$ cat config.mk
export PLATFORM = asap7
export DESIGN_NAME = hazard_scoreboard
export DESIGN_NICKNAME = d
export VERILOG_FILES = /design/src/rtl/hazard_scoreboard.sv
export SDC_FILE = /design/constraint.sdc
export NUM_CORES = 1
export LEC_CHECK = 0
export ABC_AREA = 1
export BUFFER_PORTS_ARGS = -buffer_cell BUFx2_ASAP7_75t_R
export CAP_MARGIN = 20
export CORE_ASPECT_RATIO = 0.5
export CORE_MARGIN = 1.2
export CORE_UTILIZATION = 40
export CORNER = TC
export CTS_CLUSTER_DIAMETER = 30
export CTS_CLUSTER_SIZE = 40
export DETAILED_ROUTE_END_ITERATION = 7
export HOLD_SLACK_MARGIN = 8.0
export MAX_ROUTING_LAYER = M5
export SKIP_LAST_GASP = 1
export SYNTH_ARGS = -nofsm -noshare
export SYNTH_HDL_FRONTEND = slang
export SYNTH_SLANG_ARGS = --single-unit
export TNS_END_PERCENT = 5
$ cat constraint.sdc
# times in ps, capacitances in fF
create_clock -name clk_i -period 350 [get_ports clk_i]
set_clock_uncertainty 5 [all_clocks]
set_input_delay 0 -clock clk_i [delete_from_list [all_inputs] [get_ports clk_i]]
set_output_delay 0 -clock clk_i [all_outputs]
set_load 3 [all_outputs]
$ cat src/rtl/hazard_scoreboard.sv
// Hazard controller for the 5-stage pipeline.
// It produces E-stage forwarding selects and detects load-use hazards with a
// per-register countdown scoreboard. It also handles branch-redirect flushes and
// runs a halt-drain FSM that brings the pipeline to a clean stop.
//
//   state  | meaning
//   RUN    | normal issue; load-use stalls and redirects handled
//   DRAIN  | halt issued; F/D held while E/M/W empty out
//   HALTED | pipeline stopped; held until reset
module hazard_scoreboard #(
  parameter int REG_AW       = 5,
  parameter int LOAD_USE_CYC = 1,
  parameter int HALT_DRAIN   = 3,
  parameter int CNT_W        = 32
) (
  input  logic              clk_i,
  input  logic              reset_i,
  input  logic              validD_i,
  input  logic [REG_AW-1:0] rs1D_i,
  input  logic [REG_AW-1:0] rs2D_i,
  input  logic              usesrs1D_i,
  input  logic              usesrs2D_i,
  input  logic [REG_AW-1:0] rdD_i,
  input  logic              memtoregD_i,
  input  logic              haltD_i,
  input  logic [REG_AW-1:0] rs1E_i,
  input  logic [REG_AW-1:0] rs2E_i,
  input  logic              usesrs1E_i,
  input  logic              usesrs2E_i,
  input  logic [REG_AW-1:0] rdM_i,
  input  logic [REG_AW-1:0] rdW_i,
  input  logic              writesregM_i,
  input  logic              writesregW_i,
  input  logic              redirectM_i,
  output logic [1:0]        forwardAE_o,
  output logic [1:0]        forwardBE_o,
  output logic              stallF_o,
  output logic              stallD_o,
  output logic              flushD_o,
  output logic              flushE_o,
  output logic              flushM_o,
  output logic              halted_o,
  output logic [CNT_W-1:0]  stall_cnt_o,
  output logic [CNT_W-1:0]  flush_cnt_o
);

  localparam int NREG = 2 ** REG_AW;
  localparam int DW   = (HALT_DRAIN > 1) ? $clog2(HALT_DRAIN) : 1;
  localparam logic [1:0]    LUC       = 2'(LOAD_USE_CYC);
  localparam logic [DW-1:0] DRAIN_TOP = DW'(HALT_DRAIN - 1);

  typedef enum logic [1:0] {
    RUN    = 2'd0,
    DRAIN  = 2'd1,
    HALTED = 2'd2
  } state_t;

  state_t            state_q, state_d;
  logic [DW-1:0]     drain_q, drain_d;
  logic [1:0]        sb_q [NREG];
  logic [1:0]        sb_d [NREG];
  logic [CNT_W-1:0]  stall_cnt_q, stall_cnt_d;
  logic [CNT_W-1:0]  flush_cnt_q, flush_cnt_d;
  logic              ldE_q, ldE_d;
  logic              ldM_q, ldM_d;

  logic              loaduse;
  logic              issueD;
  logic              load_set;

  // Forwarding select: M result is newer than W, so M wins; x0 is never forwarded.
  function automatic logic [1:0] fwd_sel(
    input logic              uses,
    input logic [REG_AW-1:0] rs,
    input logic [REG_AW-1:0] rdm,
    input logic              wm,
    input logic [REG_AW-1:0] rdw,
    input logic              ww
  );
    logic [1:0] sel;
    sel = 2'b00;
    if (uses && (rs != '0)) begin
      if (wm && (rdm == rs))      sel = 2'b10;
      else if (ww && (rdw == rs)) sel = 2'b01;
    end
    return sel;
  endfunction

  // E-stage operand forwarding selects
  always_comb begin
    forwardAE_o = fwd_sel(usesrs1E_i, rs1E_i, rdM_i, writesregM_i, rdW_i, writesregW_i);
    forwardBE_o = fwd_sel(usesrs2E_i, rs2E_i, rdM_i, writesregM_i, rdW_i, writesregW_i);
  end

  // Load-use detection and issue qualification
  always_comb begin
    loaduse  = validD_i &&
               ((usesrs1D_i && (sb_q[rs1D_i] != 2'd0)) ||
                (usesrs2D_i && (sb_q[rs2D_i] != 2'd0)));
    issueD   = validD_i && !loaduse && !redirectM_i && (state_q == RUN);
    load_set = issueD && memtoregD_i && (rdD_i != '0);
  end

  // Scoreboard next state: a redirect kills every tracked load because all of them are younger than the branch
  always_comb begin
    for (int r = 0; r < NREG; r++) begin
      sb_d[r] = sb_q[r];
      if (redirectM_i) begin
        sb_d[r] = 2'd0;
      end else if (load_set && (rdD_i == REG_AW'(r))) begin
        sb_d[r] = LUC;
      end else if (sb_q[r] != 2'd0) begin
        sb_d[r] = sb_q[r] - 2'd1;
      end
    end
    sb_d[0] = 2'd0;
  end

  // FSM next state and pipeline control outputs; a redirect overrides stalls and cancels a drain
  always_comb begin
    state_d  = state_q;
    drain_d  = drain_q;
    stallF_o = 1'b0;
    stallD_o = 1'b0;
    flushD_o = 1'b0;
    flushE_o = 1'b0;
    flushM_o = 1'b0;
    unique case (state_q)
      RUN: begin
        stallF_o = loaduse;
        stallD_o = loaduse;
        flushE_o = loaduse;
        if (issueD && haltD_i) begin
          state_d = DRAIN;
          drain_d = DRAIN_TOP;
        end
      end
      DRAIN: begin
        stallF_o = 1'b1;
        stallD_o = 1'b1;
        flushE_o = 1'b1;
        if (drain_q == '0) state_d = HALTED;
        else               drain_d = drain_q - 1'b1;
      end
      HALTED: begin
        stallF_o = 1'b1;
        stallD_o = 1'b1;
        flushE_o = 1'b1;
      end
      default: begin
        state_d = RUN;
        drain_d = '0;
      end
    endcase
    if (redirectM_i) begin
      stallF_o = 1'b0;
      stallD_o = 1'b0;
      flushD_o = 1'b1;
      flushE_o = 1'b1;
      flushM_o = 1'b1;
      if (state_q == DRAIN) begin
        state_d = RUN;
        drain_d = '0;
      end
    end
  end

  // Performance counters; both freeze once the pipeline has halted
  always_comb begin
    stall_cnt_d = stall_cnt_q;
    flush_cnt_d = flush_cnt_q;
    if ((state_q == RUN) && loaduse && !redirectM_i) stall_cnt_d = stall_cnt_q + CNT_W'(1);
    if ((state_q != HALTED) && redirectM_i)          flush_cnt_d = flush_cnt_q + CNT_W'(1);
  end

  // Track which of E/M holds a load, used only by the forwarding invariant below
  always_comb begin
    ldE_d = issueD && memtoregD_i;
    ldM_d = ldE_q && !redirectM_i;
  end

  // State, scoreboard and counter registers with synchronous active-low reset
  always_ff @(posedge clk_i) begin
    if (!reset_i) begin
      state_q     <= RUN;
      drain_q     <= '0;
      stall_cnt_q <= '0;
      flush_cnt_q <= '0;
      ldE_q       <= 1'b0;
      ldM_q       <= 1'b0;
      for (int r = 0; r < NREG; r++) sb_q[r] <= 2'd0;
    end else begin
      state_q     <= state_d;
      drain_q     <= drain_d;
      stall_cnt_q <= stall_cnt_d;
      flush_cnt_q <= flush_cnt_d;
      ldE_q       <= ldE_d;
      ldM_q       <= ldM_d;
      for (int r = 0; r < NREG; r++) sb_q[r] <= sb_d[r];
    end
  end

  assign halted_o    = (state_q == HALTED);
  assign stall_cnt_o = stall_cnt_q;
  assign flush_cnt_o = flush_cnt_q;

  // A load in M has no data yet, so the scoreboard must keep any consumer out of E
  a_no_fwd_from_load: assert property (@(posedge clk_i) disable iff (!reset_i)
    !(ldM_q && ((forwardAE_o == 2'b10) || (forwardBE_o == 2'b10))));

endmodule

$ cat asap7_excerpts/config.mk
# Excerpt of asap7/config.mk
# A value set with ?= is a default, which the design's own settings replace.
export DONT_USE_CELLS          = *x1p*_ASAP7* *xp*_ASAP7*
export DONT_USE_CELLS          += SDF* ICG*
export IO_PLACER_H             ?= M4
export IO_PLACER_V             ?= M5
export PLACE_DENSITY ?= 0.60
export MIN_ROUTING_LAYER       ?= M2
export MIN_CLK_ROUTING_LAYER   ?= M4
export MAX_ROUTING_LAYER       ?= M7
$ cat asap7_excerpts/tech.lef
# Excerpt of asap7/lef/asap7_tech_1x_201209.lef
LAYER M1
  TYPE ROUTING ;
  DIRECTION VERTICAL ;
  PITCH 0.036 ;
  WIDTH 0.018 ;
END M1
LAYER M2
  TYPE ROUTING ;
  DIRECTION HORIZONTAL ;
  WIDTH 0.018 ;
  PITCH 0.045 0.036 ;
END M2
LAYER M3
  TYPE ROUTING ;
  DIRECTION VERTICAL ;
  PITCH 0.036 ;
  WIDTH 0.018 ;
END M3
LAYER M4
  TYPE ROUTING ;
  DIRECTION HORIZONTAL ;
  PITCH 0.048 ;
  WIDTH 0.024 ;
END M4
LAYER M5
  TYPE ROUTING ;
  DIRECTION VERTICAL ;
  PITCH 0.048 ;
  WIDTH 0.024 ;
END M5
LAYER M6
  TYPE ROUTING ;
  DIRECTION HORIZONTAL ;
  PITCH 0.064 ;
  WIDTH 0.032 ;
END M6
LAYER M7
  TYPE ROUTING ;
  DIRECTION VERTICAL ;
  PITCH 0.064 ;
  WIDTH 0.032 ;
  TYPE ROUTING ;
  DIRECTION VERTICAL ;
END M7
# Excerpt of asap7/lef/asap7sc7p5t_28_R_1x_220121a.lef
SITE asap7sc7p5t
  CLASS CORE ;
  SIZE 0.054 BY 0.270 ;
END asap7sc7p5t
$ cat asap7_excerpts/setRC.tcl
# Excerpt of asap7/setRC.tcl
# kohm/um and fF/um, for estimates until the routed wires are extracted.
set_layer_rc -layer M2 -resistance 4.62311E-02 -capacitance 1.84542E-01
set_layer_rc -layer M3 -resistance 3.63251E-02 -capacitance 1.53955E-01
set_layer_rc -layer M4 -resistance 2.03083E-02 -capacitance 1.89434E-01
set_layer_rc -layer M5 -resistance 1.93005E-02 -capacitance 1.71593E-01
set_layer_rc -layer M6 -resistance 1.18619E-02 -capacitance 1.76146E-01
set_layer_rc -layer M7 -resistance 1.25311E-02 -capacitance 1.47030E-01
set_wire_rc -signal -resistance 3.23151E-02 -capacitance 1.73323E-01
set_wire_rc -clock -resistance 5.13971E-02 -capacitance 1.44549E-01
$ cat asap7_excerpts/cells.lib
/* Excerpt of the cell library that the flow read, with its values unchanged. It holds, for a
   selection of cell families, the type with the most instances after synthesis of the first run. It
   also covers part of the worst setup path after synthesis of the first run. Delay tables are given
   for some arcs of that path. The other tables are samples, cut to their first index points. Units
   and nominal conditions, the same in each file, are given once. Everything else is left out. */
/* asap7/lib/NLDM/asap7sc7p5t_INVBUF_RVT_TT_nldm_220122.lib.gz */
library (asap7sc7p5t_INVBUF_RVT_TT_nldm_211120) {
  delay_model : table_lookup;
  capacitive_load_unit (1,ff);
  leakage_power_unit : "1pW";
  time_unit : "1ps";
  voltage_unit : "1V";
  nom_temperature : 25;
  nom_voltage : 0.7;
  operating_conditions (PVT_0P7V_25C) {
    process : 1;
    temperature : 25;
    voltage : 0.7;
  }
  lu_table_template (delay_template_7x7_x1) {
    variable_1 : input_net_transition;
    variable_2 : total_output_net_capacitance;
  }
  cell (INVx1_ASAP7_75t_R) {
    area : 0.04374;
    leakage_power () {
      value : 51.1588;
    }
    pin (Y) {
      direction : output;
      function : "!A";
    }
    pin (A) {
      direction : input;
      capacitance : 0.619928;
    }
  }
  cell (INVx2_ASAP7_75t_R) {
    area : 0.05832;
    pin (Y) {
      direction : output;
      function : "!A";
      timing () {
        related_pin : "A";
        timing_sense : negative_unate;
        timing_type : combinational;
        cell_fall (delay_template_7x7_x1) {
          index_1 ("5, 10, 20, 40, 80, 160, 320");
          index_2 ("1.44, 2.88, 5.76, 11.52, 23.04, 46.08, 92.16");
          values ( \
            "5.72438, 8.12161, 12.8499, 22.1735, 40.862, 78.2716, 153.012", \
            "7.30973, 9.83937, 14.5092, 23.8839, 42.5137, 79.938, 154.639", \
            "9.59509, 12.9774, 18.1067, 27.4291, 46.1422, 83.5147, 158.124", \
            "12.5998, 17.2747, 24.2315, 34.7631, 53.3924, 90.5851, 165.239", \
            "16.4394, 22.9061, 32.6405, 46.77, 67.9027, 104.956, 179.416", \
            "21.1929, 30.1373, 43.4081, 62.7872, 91.71, 134.283, 208.809", \
            "26.7563, 38.9331, 57.5861, 84.5454, 124.127, 182.486, 267.653" \
          );
        }
      }
    }
    pin (A) {
      direction : input;
      capacitance : 1.19281;
    }
  }
}
/* asap7/lib/NLDM/asap7sc7p5t_SEQ_RVT_TT_nldm_220123.lib */
library (asap7sc7p5t_SEQ_RVT_TT_nldm_220123) {
  power_lut_template (passive_power_template_7x1) {
    variable_1 : input_transition_time;
  }
  cell (DFFHQNx1_ASAP7_75t_R) {
    area : 0.2916;
    leakage_power () {
      value : 229.737;
    }
    pin (QN) {
      direction : output;
      function : "IQN";
    }
    pin (CLK) {
      direction : input;
      capacitance : 0.474736;
      internal_power () {
        when : "(!D * !QN)";
        fall_power (passive_power_template_7x1) {
          index_1 ("5, 10, 20");
          values ( \
            "0.573837, 0.570405, 0.564506" \
          );
        }
      }
    }
    pin (D) {
      direction : input;
      capacitance : 0.558822;
    }
    ff (IQN,IQNN) {
      clocked_on : "CLK";
      next_state : "!D";
    }
  }
}
/* asap7/lib/NLDM/asap7sc7p5t_SIMPLE_RVT_TT_nldm_211120.lib.gz */
library (asap7sc7p5t_SIMPLE_RVT_TT_nldm_211120) {
  lu_table_template (delay_template_7x7_x1) {
    variable_1 : input_net_transition;
    variable_2 : total_output_net_capacitance;
  }
  cell (NAND2x1_ASAP7_75t_R) {
    area : 0.08748;
    leakage_power () {
      value : 91.2355;
    }
    pin (Y) {
      direction : output;
      function : "(!A) + (!B)";
    }
    pin (A) {
      direction : input;
      capacitance : 0.990183;
    }
    pin (B) {
      direction : input;
      capacitance : 0.990331;
    }
  }
  cell (NAND2x2_ASAP7_75t_R) {
    area : 0.1458;
    pin (Y) {
      direction : output;
      function : "(!A) + (!B)";
      timing () {
        related_pin : "B";
        timing_sense : negative_unate;
        timing_type : combinational;
        cell_fall (delay_template_7x7_x1) {
          index_1 ("5, 10, 20, 40, 80, 160, 320");
          index_2 ("1.44, 2.88, 5.76, 11.52, 23.04, 46.08, 92.16");
          values ( \
            "6.6907, 8.81824, 12.998, 21.2762, 37.8452, 70.8431, 136.907", \
            "8.28015, 10.4692, 14.6821, 22.9604, 39.4887, 72.4821, 138.552", \
            "10.3667, 13.2746, 17.8812, 26.0806, 42.7069, 75.7396, 141.691", \
            "13.0418, 17.0663, 23.338, 32.9277, 49.4609, 82.2981, 148.243", \
            "16.1875, 21.5632, 30.1308, 43.3229, 62.8955, 95.7651, 161.889", \
            "19.5109, 26.8865, 38.7054, 56.6255, 83.0097, 122.877, 189.065", \
            "21.7025, 32.0302, 47.9906, 72.6383, 109.152, 162.403, 242.43" \
          );
        }
      }
    }
    pin (A) {
      direction : input;
      capacitance : 1.92205;
    }
    pin (B) {
      direction : input;
      capacitance : 2.03952;
    }
  }
}
After elaboration in Yosys (flattened, before gate mapping)
Memories as Yosys holds them, arrays and structs flattened.
Index checks and enable logic that the tools add are counted.
W data, S select, Z words.

storage, ports and cells
  bits in registers = 68
  memory bits (writable) = 64
  input bits = 47
  output and inout port bits = 74
  logic and storage cells = 347
  memories = 1

memories
  memory  depth  bits a word  read ports  clocked after Yosys merged registers in  write ports  RTL line  source
  sb_q    32     2            33          0                                        32           60        logic [1:0] sb_q [NREG];

operators by class
  add/subtract/negate cells = 34
  equal/unequal tests = 38
  muxes and demuxes = 147
  bitwise gates (word level) = 32
  reduce and logical (&&, ||, !) cells = 91

operators with widths
  cell                     number
  $mux W2                  137
  $eq A5 B5 Y1 const B     16
  $reduce_bool A2 Y1       33
  $add A32 B1 Y32 const B  2
  $sub A2 B1 Y2 const B    32
  $logic_and A1 B1 Y1      49
  $eq A5 B4 Y1 const B     8
  $or A1 B1 Y1             32
  $eq A5 B3 Y1 const B     4
  $eq A5 B5 Y1             4
  $reduce_bool A5 Y1       3
  $pmux W2 S3              2
  $eq A5 B2 Y1 const B     2
  $mux W1                  7
  $eq A5 B1 Y1 const B     1
  $logic_not A2 Y1         2
  $eq A2 B1 Y1 const B     1
  $eq A2 B2 Y1 const B     1
  $logic_not A1 Y1         2
  $ne A2 B2 Y1 const B     1
  $pmux W1 S2              1
  $reduce_or A2 Y1         1
  $logic_or A1 B1 Y1       1

Longest topological paths before layout
Gate-level depths: netlist of the first run.
An unclocked memory read counts as a cell.

  depth in word-level cells = 15
  mapped depth = 16
  mapped depth without buffers = 13

Worst setup path after synthesis of the first run
OpenSTA, ideal clock, no wires.

  kind = register -> register
  start = register state_q[1]
  end = register flush_cnt_q[14] (netlist: flush_cnt_o[14])
  setup time = 18.4 ps
  arrival = 332.5 ps
  required time = 326.6 ps
  slack = -5.9 ps
  stages on the path, launching flop included = 11
  period minus slack after synthesis = 355.9 ps
  path through = DFFHQNx1 > INVx2 > AO21x1 > NOR2x1 > AND3x1 > AND2x2 > NAND2x2 > OR3x1 > NOR2x1 > AND3x1 > OA21x2

on the way
  word-level cells in the longest chain between the ends = 2

RTL lines
  item                    RTL line  source
  start, declared         58        state_t state_q, state_d;
  start signal, assigned  193       state_q <= state_d;
  $ne A2 B2 Y1            173       if ((state_q != HALTED) && redirectM_i) flush_cnt_d = flush_cnt_q + CNT_W'(1);
  $logic_and A1 B1 Y1     173
  end signal, assigned    196       flush_cnt_q <= flush_cnt_d;
  end, declared           63        logic [CNT_W-1:0] flush_cnt_q, flush_cnt_d;

Every way passes these cells.
A chain may end at the register's enable or synchronous reset.

Use of the excerpt's cells after synthesis of the first run
instances and area
  library cell      number  area of all instances (sq um)
  INVx1             150     6.561
  DFFHQNx1          130     37.908
  NAND2x1           115     10.060
  NAND2x2           4       0.583
  INVx2             4       0.233
  other types (32)  634     68.030
  total             1037    123.376

Worst setup path after synthesis of the first run, arc by arc
OpenSTA, ideal clock, no wires.

start of the path
  kind = register -> register
  launch clock arrival = 0.0 ps

arc by arc
  library cell  pins     edge in and out  input transition (ps)  load (fF)  arc delay (ps)
  DFFHQNx1      CLK->QN  rise->rise       0.0                    3.91       62.7
  INVx2         A->Y     rise->fall       45.6                   2.67       17.3
  AO21x1        A1->Y    fall->fall       19.2                   1.54       27.5
  NOR2x1        A->Y     fall->rise       15.9                   3.90       25.3
  AND3x1        A->Y     rise->rise       38.7                   2.29       38.3
  AND2x2        B->Y     rise->rise       26.5                   3.06       29.7
  NAND2x2       B->Y     rise->fall       19.4                   3.18       13.6
  OR3x1         A->Y     fall->fall       20.2                   2.52       37.7
  NOR2x1        B->Y     fall->rise       24.1                   2.96       23.2
  AND3x1        A->Y     rise->rise       33.3                   1.51       33.4
  OA21x2        A1->Y    rise->rise       20.1                   0.56       23.7

end of the path
  arrival = 332.5 ps
  required time = 326.6 ps
  slack = -5.9 ps

==> results of run 1 <==
through the flow:
stage	total power, mW	setup TNS [ps]	area, µm²	std cells	hold slack, ps
2_1_floorplan	0.5581	-2.661	123.4	1037	11.07
3_3_place_gp	0.5841	0	134.7	1241	43.37
3_5_place_dp	0.5846	0	134.7	1241	43.59
4_1_cts	1.313	-146.3	147.0	1320	10.02
5_1_grt	1.336	-709.6	147.2	1322	8.460
6_report	1.309	-107.5	147.2	1322	7.898
registers in the layout, indices dropped and copies added (netlist names):
signal / count
flush_cnt_o: 32
state_q: 2
drain_q: 2
sb_q: 62
stall_cnt_o: 32
where the power goes:
group / switching (mW) / internal, mW / leakage (nW) / total [mW]
clock network: 0.223 / 0.504 / 13.4 / 0.728
registers: 0.00281 / 0.448 / 28.4 / 0.451
logic: 0.0786 / 0.0521 / 98.3 / 0.131
path summary, 6_finish.rpt:
kind                                 start  cells after the start              to
worst max register to register  sb_q[8][0]                     14  stall_cnt_o[0]
worst max-delay path            sb_q[9][0]                     14        stallD_o
worst min-delay path               haltD_i                      7      drain_q[1]
worst min register to register  drain_q[1]                      1      drain_q[1]
kinds of logic after synthesis:
group | after synthesis | share of synthesized area
and+or+nand+nor | 455 | 0.3611
AOI/OAI and AO/OA | 212 | 0.1923
buffers and inverters | 198 | 0.08473
DFF | 130 | 0.3073
xor gates and xnor gates | 42 | 0.05460
synthesized netlist by cell type (31+ instances only):
master,count
AO21x1,31
NOR2x1,100
OR3x1,41
AND3x1,66
AND2x2,45
DFFHQNx1,130
OA21x2,34
NAND3x1,42
INVx1,150
NAND2x1,115
AOI21x1,108
XOR2x2,32
metal layers:
| metal | vias up | routed length (µm) | global-route usage |
|---|---|---|---|
| M1 | 3735 | - | - |
| M2 | 4988 | 1074 | 0.1782 |
| M3 | 325 | 1356 | 0.1774 |
| M4 | 148 | 119 | 0.01953 |
| M5 | 0 | 165 | 0.03639 |
| M6 | 0 | 0 | - |
| M7 | - | 0 | - |
cell type report:
type | count | area [µm²] | area share
clock buffer | 26 | 8.092 | 0.05497
clock inverter | 6 | 0.4957 | 0.003368
inverter | 155 | 6.896 | 0.04685
multi-input combinational | 709 | 75.01 | 0.5096
sequential | 130 | 37.91 | 0.2575
tap | 90 | 2.624 | 0.01783
timing repair buffer | 206 | 16.17 | 0.1098
worst min-delay path, stage by stage:
cell	delay, ps
BUFx2	15
BUFx2	17
BUFx2	17
INVx1	6
BUFx2	15
OR3x1	23
AOI21x1	11
repair_timing:
item,4_1_cts,5_1_grt
setup endpoints to repair,5,67
cloned,1,0
hold endpoints to repair,111,0
pin swaps,11,5
setup buffers,13,2
gates resized for setup,6,1
hold buffers,33,0
==> flow_metrics.py, run 1 <==
metrics = {
    "logic_synthesis": {
        "yosys.area.top_type": "DFFHQNx1",
        "synthCells": 1037,
        "yosysUniqueCellTypes": 37,
        "synth_top_area_frac": 0.3073,
        "async_flop_share": 0,
        "syn_nets": 1084,
        "synthTopCellsByArea": "DFFHQNx1, AOI21x1, NAND2x1",
        "ys_ff_latch": 130,
        "yosysSeqAreaShare": 0.3073,
        "yosysWarnings": 1,
        "syn_area_per_cell_um2": 0.1190,
        "synth_ff_type": "DFFHQNx1",
        "syn_area_um2": 123.4,
    },
    "pwr": {
        "ir_drop_uv": 4074,
        "power.leakage_nw": 140.1,
        "p_per_area_nw_per_um2": 8893,
    },
    "floorplanning": {
        "core_area_um2": 301.2,
        "start_util": 0.4097,
        "row_count": 45,
        "fp.dieH_um": 14.82,
        "dieWidth_um": 27.24,
        "die_area_um2": 403.6,
        "num_io_pins": 121,
    },
    "cts": {
        "cts_buffers": 17,
        "clk_latency_ps": 85,
        "htreeDepth": 4,
        "cts_tree": "built",
        "clk_pin_slew_ps": 14,
        "cts_sinks": 130,
        "clockBufferDepth": 2,
        "cts_root_buffer": "BUFx8",
    },
    "worst_setup_path": {
        "path_buf_inv": 3,
        "cp_top_family": "simple AND/OR/NAND/NOR gates",
        "critical_path.max_stage_delay_ps": 56,
        "crit_required_ps": 345,
        "slowest_stage": "DFFHQNx1",
        "cp_cell_sequence": "NAND2x1 -> NAND2x1 -> NAND2x1 -> OAI21x1 -> NAND2x1 -> AOI21x1 -> NAND2x1 -> NAND2x1 -> OAI21x1 -> BUFx6f -> INVx2 -> OA21x2 -> NOR2x1 -> BUFx3",
        "timing.critical_path.mode_cell": "NAND2x1",
        "startpoint_type": "flip-flop",
        "r2r_slack_ps": -4,
        "crit_arrival_ps": 369,
        "path_class": "reg2out",
        "crit_fanout": 2,
        "endpoint_kind": "output port",
    },
    "drt": {
        "via_count": 9196,
        "drc": 0,
        "ant_nets": 0,
        "dr.pass1.iters": 4,
        "drt_iter0_markers": 156,
        "wl_per_cell_um": 2.054,
        "drt-vias-per-instance": 6.956,
        "wirelength_um": 2716,
    },
    "final_layout": {
        "drive_above_1_share": 0.3068,
        "nFillCells": 1615,
        "post-route-util": 0.4888,
        "final_cell_mix": "BUFx2, INVx1, DFFHQNx1",
        "syn_to_final_growth_pct": 19.31,
        "final_common_cell": "BUFx2",
        "antennaDiodeCount": 0,
        "fin_nets": 1266,
    },
    "timing": {
        "period_needed_ps": 374.4,
        "maxSlewViolCount": 0,
        "slew_headroom": 0.4482,
        "fmax_ghz": 2.671,
        "finalHoldViolCount": 0,
        "grt_setup_unrepaired": "true",
        "setup_viol": 15,
        "setup_ws_ps": -24.40,
        "worstMarginPinSlew_ps": 176.6,
        "min_period_over_period": 1.070,
    },
    "placed_design": {
        "place_congestion": 0.6032,
        "port_buffers": 120,
        "place_ws_ps": 8.470,
        "dpl.hpwl_um": 2055,
    },
    "hold_path": {
        "hold_path.class": "in2reg",
    },
    "grt": {
        "grtUsageTotal": 0.1101,
        "grt_pass1_wl_um": 4365,
        "grt_pass1_vias": 8950,
        "grt_max_degree": 61,
        "grt_overflow": 0,
    },
    "status": {
        "status": "complete, but fails checks",
        "violations": "setup timing",
    },
    "flow_run": {
        "cap_violations": 0,
    },
}
Power figures use the tool's default switching activity.
==> run 2: changes to the inputs <==
- CORE_ASPECT_RATIO: 0.5 -> 1.75
==> flow_metrics.py, run 2 (synthesis gave the netlist of run 1 again) <==
metrics = {
    "status": {
        "status": "complete, but fails checks",
        "violations": "setup timing",
    },
    "pwr": {
        "power.leakage_nw": 140.6,
        "p_per_area_nw_per_um2": 8372,
        "ir_drop_uv": 3810,
    },
    "cts": {
        "cts_tree": "built",
        "htreeDepth": 4,
        "clk_pin_slew_ps": 15,
        "cts_buffers": 17,
        "cts_sinks": 130,
        "clockBufferDepth": 2,
        "clk_latency_ps": 83,
        "cts_root_buffer": "BUFx8",
    },
    "placed_design": {
        "dpl.hpwl_um": 2205,
        "place_congestion": 0.6174,
        "port_buffers": 120,
    },
    "final_layout": {
        "syn_to_final_growth_pct": 21.21,
        "drive_above_1_share": 0.3107,
        "antennaDiodeCount": 0,
        "seq_area_um2": 37.91,
        "fin_nets": 1273,
        "multi_input_area_um2": 75.07,
        "top_register": "sb_q",
        "final_common_cell": "BUFx2",
        "nFillCells": 1664,
        "largest_reg_flops": 62,
        "final_cell_mix": "BUFx2, INVx1, DFFHQNx1",
    },
    "floorplanning": {
        "die_area_um2": 401.8,
        "dieWidth_um": 15.68,
        "start_util": 0.4063,
        "num_io_pins": 121,
        "row_count": 85,
        "fp.dieH_um": 25.63,
        "core_area_um2": 303.6,
    },
    "timing": {
        "period_needed_ps": 374.7,
        "grt_setup_unrepaired": "true",
        "finalHoldViolCount": 0,
        "min_period_over_period": 1.071,
        "holdWs_ps": 13.42,
        "setup_viol": 23,
        "maxSlewViolCount": 0,
        "worstMarginPinSlew_ps": 147.6,
        "fmax_ghz": 2.669,
        "final.setup.tns_ps": -144.6,
        "slew_headroom": 0.5388,
        "setup_ws_ps": -24.68,
    },
    "drt": {
        "drt_iter0_markers": 106,
        "drt-vias-per-instance": 6.411,
        "wirelength_um": 2843,
        "via_count": 9033,
        "wl_per_cell_um": 2.018,
        "ant_nets": 0,
        "wl_m4_um": 167,
        "routed-wl-m3_um": 1575,
        "dr.pass1.iters": 4,
        "drc": 0,
        "wl_m2_um": 985,
    },
    "worst_setup_path": {
        "path_class": "reg2out",
        "slowest_stage": "DFFHQNx1",
        "cp_top_family": "simple AND/OR/NAND/NOR gates",
        "crit_arrival_ps": 370,
        "endpoint_kind": "output port",
        "critical_path.max_stage_delay_ps": 60,
        "path_buf_inv": 3,
        "startpoint_type": "flip-flop",
        "crit_fanout": 3,
        "timing.critical_path.mode_cell": "NAND2x1",
        "crit_required_ps": 345,
        "cp_cell_sequence": "NAND2x1 -> OAI21x1 -> NOR2x1 -> NAND2x1 -> NAND2x1 -> AOI21x1 -> NAND2x1 -> NAND2x1 -> OAI21x1 -> BUFx6f -> INVx2 -> OA21x2 -> NOR2x1 -> BUFx3",
    },
    "grt": {
        "grt_overflow": 0,
        "grt_pass1_wl_um": 4442,
        "grt_pass1_vias": 8806,
        "grt_max_degree": 61,
        "grtUsageTotal": 0.1143,
    },
    "flow_run": {
        "cap_violations": 0,
    },
    "hold_path": {
        "hold_path.class": "in2reg",
    },
}
## run 2: per-layer routing
| layer | part of all wire | global-route usage |
|---|---|---|
| M2 | 0.35 | 0.1659 |
| M3 | 0.55 | 0.2043 |
| M4 | 0.059 | 0.01936 |
| M5 | 0.040 | 0.03237 |
| M6 | 0 | - |
| M7 | 0 | - |
## run 2: final cells by class
cell class,count,share of cell area
clock inverters,10,0.006727
flip-flops and latches,130,0.2535
repair buffers,213,0.1127
well taps,170,0.03315
clock buffers,22,0.04582
multi-input cells,709,0.5020
inverters,155,0.04611
## run 2: worst min-delay path, delay by kind of cell
family	cells	cell delay, ps
compound gates	4	54
buf+inv	3	55
## run 2: worst paths after layout
check,start,end,slack [ps],cells past startpoint
max reg2reg,sb_q[3][1],stall_cnt_o[11],-8,14
min reg2reg,flush_cnt_o[4],flush_cnt_o[4],52,1
min,usesrs1D_i,stall_cnt_o[30],13,7
max,sb_q[3][1],stallD_o,-25,14
## run 2: timing repair
action,CTS,global route
endpoints found under the setup margin,3,80
setup buffers,4,11
cloned,1,0
hold endpoints to repair,112,2
hold buffers,31,1
resized for setup,3,5
pin swaps,1,9
## run 2: through the flow
stage                     utilization  instance area [µm²]  power, mW  instances  setup slack (ps)
final                          0.4925                149.5      1.252       1409            -24.68
after global routing           0.4925                149.5      1.279       1409            -36.36
after CTS                      0.4887                148.4      1.259       1397            -31.24
after detailed placement       0.4538                137.8     0.5859       1329             4.858
after global placement         0.4538                137.8     0.5858       1329             8.272
after floorplan                     -                123.4     0.5581       1037            -2.661
## run 2: report_power, final
| group | internal, mW | switching [mW] |
|---|---|---|
| Clock | 0.435 | 0.234 |
| Sequential | 0.448 | 0.00266 |
| Combinational | 0.0526 | 0.0796 |
==> run 3: changes to the inputs <==
- MAX_ROUTING_LAYER: M5 -> not set
==> flow_metrics.py, run 3 (synthesis gave the netlist of run 1 again) <==
metrics = {
    "cts": {
        "cts_tree": "built",
        "cts_sinks": 130,
        "clockBufferDepth": 2,
        "clk_latency_ps": 81,
        "cts_root_buffer": "BUFx8",
        "cts_buffers": 17,
        "htreeDepth": 4,
        "clk_pin_slew_ps": 12,
    },
    "final_layout": {
        "final_common_cell": "BUFx2",
        "instances_no_fill": 1407,
        "fin_nets": 1271,
        "final_area_um2": 149.6,
        "antennaDiodeCount": 0,
        "final_cell_mix": "BUFx2, INVx1, DFFHQNx1",
        "nFillCells": 1690,
        "top_register": "sb_q",
        "drive_above_1_share": 0.3096,
        "syn_to_final_growth_pct": 21.28,
        "largest_reg_flops": 62,
        "post-route-util": 0.4928,
    },
    "hold_path": {
        "hold_path.class": "in2reg",
    },
    "drt": {
        "wl_m2_um": 946,
        "drt_iter0_markers": 145,
        "drc": 0,
        "ant_nets": 0,
        "dr.pass1.iters": 4,
        "drt-vias-per-instance": 6.487,
        "wl_per_cell_um": 2.019,
        "wl_m4_um": 184,
        "routed-wl-m3_um": 1565,
        "wirelength_um": 2841,
        "via_count": 9127,
    },
    "timing": {
        "finalHoldViolCount": 0,
        "setup_ws_ps": -24.49,
        "grt_setup_unrepaired": "true",
        "min_period_over_period": 1.070,
        "final.setup.tns_ps": -139.4,
        "period_needed_ps": 374.5,
        "holdWs_ps": 11.94,
        "slew_headroom": 0.6522,
        "maxSlewViolCount": 0,
        "setup_viol": 18,
        "fmax_ghz": 2.670,
        "worstMarginPinSlew_ps": 111.3,
    },
    "pwr": {
        "p_int_mw": 0.9526,
        "p_clk_frac": 0.534,
        "p_per_area_nw_per_um2": 8394,
        "power_mw": 1.256,
        "power.leakage_nw": 140.4,
        "ir_drop_uv": 3947,
        "pwr-share-comb": 0.107,
        "switching_share": 0.2415,
        "p_sw_mw": 0.3033,
        "sequentialPowerShare": 0.359,
    },
    "worst_setup_path": {
        "timing.critical_path.mode_cell": "NAND2x1",
        "slowest_stage": "DFFHQNx1",
        "rr_endpoint": "sb_q[16][1]",
        "crit_required_ps": 345,
        "cp_cell_sequence": "NAND2x1 -> NAND2x1 -> NAND2x1 -> OAI21x1 -> NAND2x1 -> AOI21x1 -> NAND2x1 -> NAND2x1 -> OAI21x1 -> BUFx6f -> INVx2 -> OA21x2 -> NAND2x1 -> BUFx2",
        "crit_arrival_ps": 369,
        "reg2reg_from": "sb_q[8][0]",
        "crit_fanout": 3,
        "critical_path.max_stage_delay_ps": 60,
        "endpoint_kind": "output port",
        "path_class": "reg2out",
        "r2r_slack_ps": -10,
        "startpoint_type": "flip-flop",
        "endpoint": "flushE_o",
        "startpoint": "sb_q[8][0]",
        "reg2reg_depth": 14,
    },
    "placed_design": {
        "port_buffers": 120,
        "place_congestion": 0.5671,
        "dpl.hpwl_um": 2212,
        "dp_cells": 1330,
        "post_dp_cell_area_um2": 137.9,
        "place_ws_ps": 3.576,
    },
    "grt": {
        "grt_pass1_vias": 8722,
        "grt_pass1_wl_um": 4419,
        "grt_overflow": 0,
        "grtUsageTotal": 0.08751,
        "grt_max_degree": 38,
    },
    "floorplanning": {
        "die_area_um2": 401.8,
        "row_count": 85,
        "fp.dieH_um": 25.63,
        "dieWidth_um": 15.68,
        "start_util": 0.4063,
        "core_area_um2": 303.6,
        "num_io_pins": 121,
    },
    "status": {
        "violations": "setup timing",
        "status": "complete, but fails checks",
    },
    "flow_run": {
        "cap_violations": 0,
    },
}
[run 3: layout make-up]
| class | count | area (µm²) | area share |
|---|---|---|---|
| clock inverter | 7 | 0.6269 | 0.004190 |
| inverter | 155 | 6.896 | 0.04609 |
| multi-input combinational | 711 | 75.33 | 0.5035 |
| tap | 170 | 4.957 | 0.03313 |
| timing repair buffer | 209 | 16.62 | 0.1111 |
| sequential | 130 | 37.91 | 0.2533 |
| clock buffer | 25 | 7.290 | 0.04872 |
[run 3: timing repair]
item / 4_1_cts / 5_1_grt
pin swaps: 1 / 3
cloned: 1 / 2
endpoints found under the setup margin: 3 / 82
hold buffers: 31 / 0
setup buffers: 3 / 8
endpoints found under the hold margin: 112 / 0
resized for setup: 3 / 5
[run 3: routing by layer]
metal / vias to the layer above / part of all wire / global-route usage
M7: - / 0 / 0
M6: 0 / 0 / 0
M5: 0 / 0.051 / 0.03761
M4: 108 / 0.065 / 0.02112
M3: 396 / 0.55 / 0.2007
M2: 4876 / 0.33 / 0.1620
M1: 3747 / - / -
[run 3: worst min path at each step]
stage                        endpoint  slack, ps   startpoint  cells after the start
after floorplan              stallD_o         11  redirectM_i                      1
after global placement     drain_q[1]         44      haltD_i                      4
after detailed placement   drain_q[1]         44      haltD_i                      4
after CTS                 sb_q[18][1]          8  redirectM_i                      5
after global routing      sb_q[18][1]         12  redirectM_i                      5
final                     sb_q[18][1]         12  redirectM_i                      5
[run 3: power groups by stage]
| stage | registers (mW) | logic [mW] | clock network [mW] |
|---|---|---|---|
| after floorplan | 0.463 | 0.0956 | 0 |
| after global placement | 0.463 | 0.124 | 0 |
| after detailed placement | 0.463 | 0.123 | 0 |
| after CTS | 0.451 | 0.132 | 0.678 |
| after global routing | 0.450 | 0.141 | 0.692 |
| final | 0.451 | 0.135 | 0.670 |
[run 3: critical path: cells and delay by family (launching register included)]
family | cells | cell delay (ps)
and+or+nand+nor | 7 | 114
AOI/OAI and AO/OA | 4 | 63
DFF | 1 | 60
buffers and inverters | 3 | 52
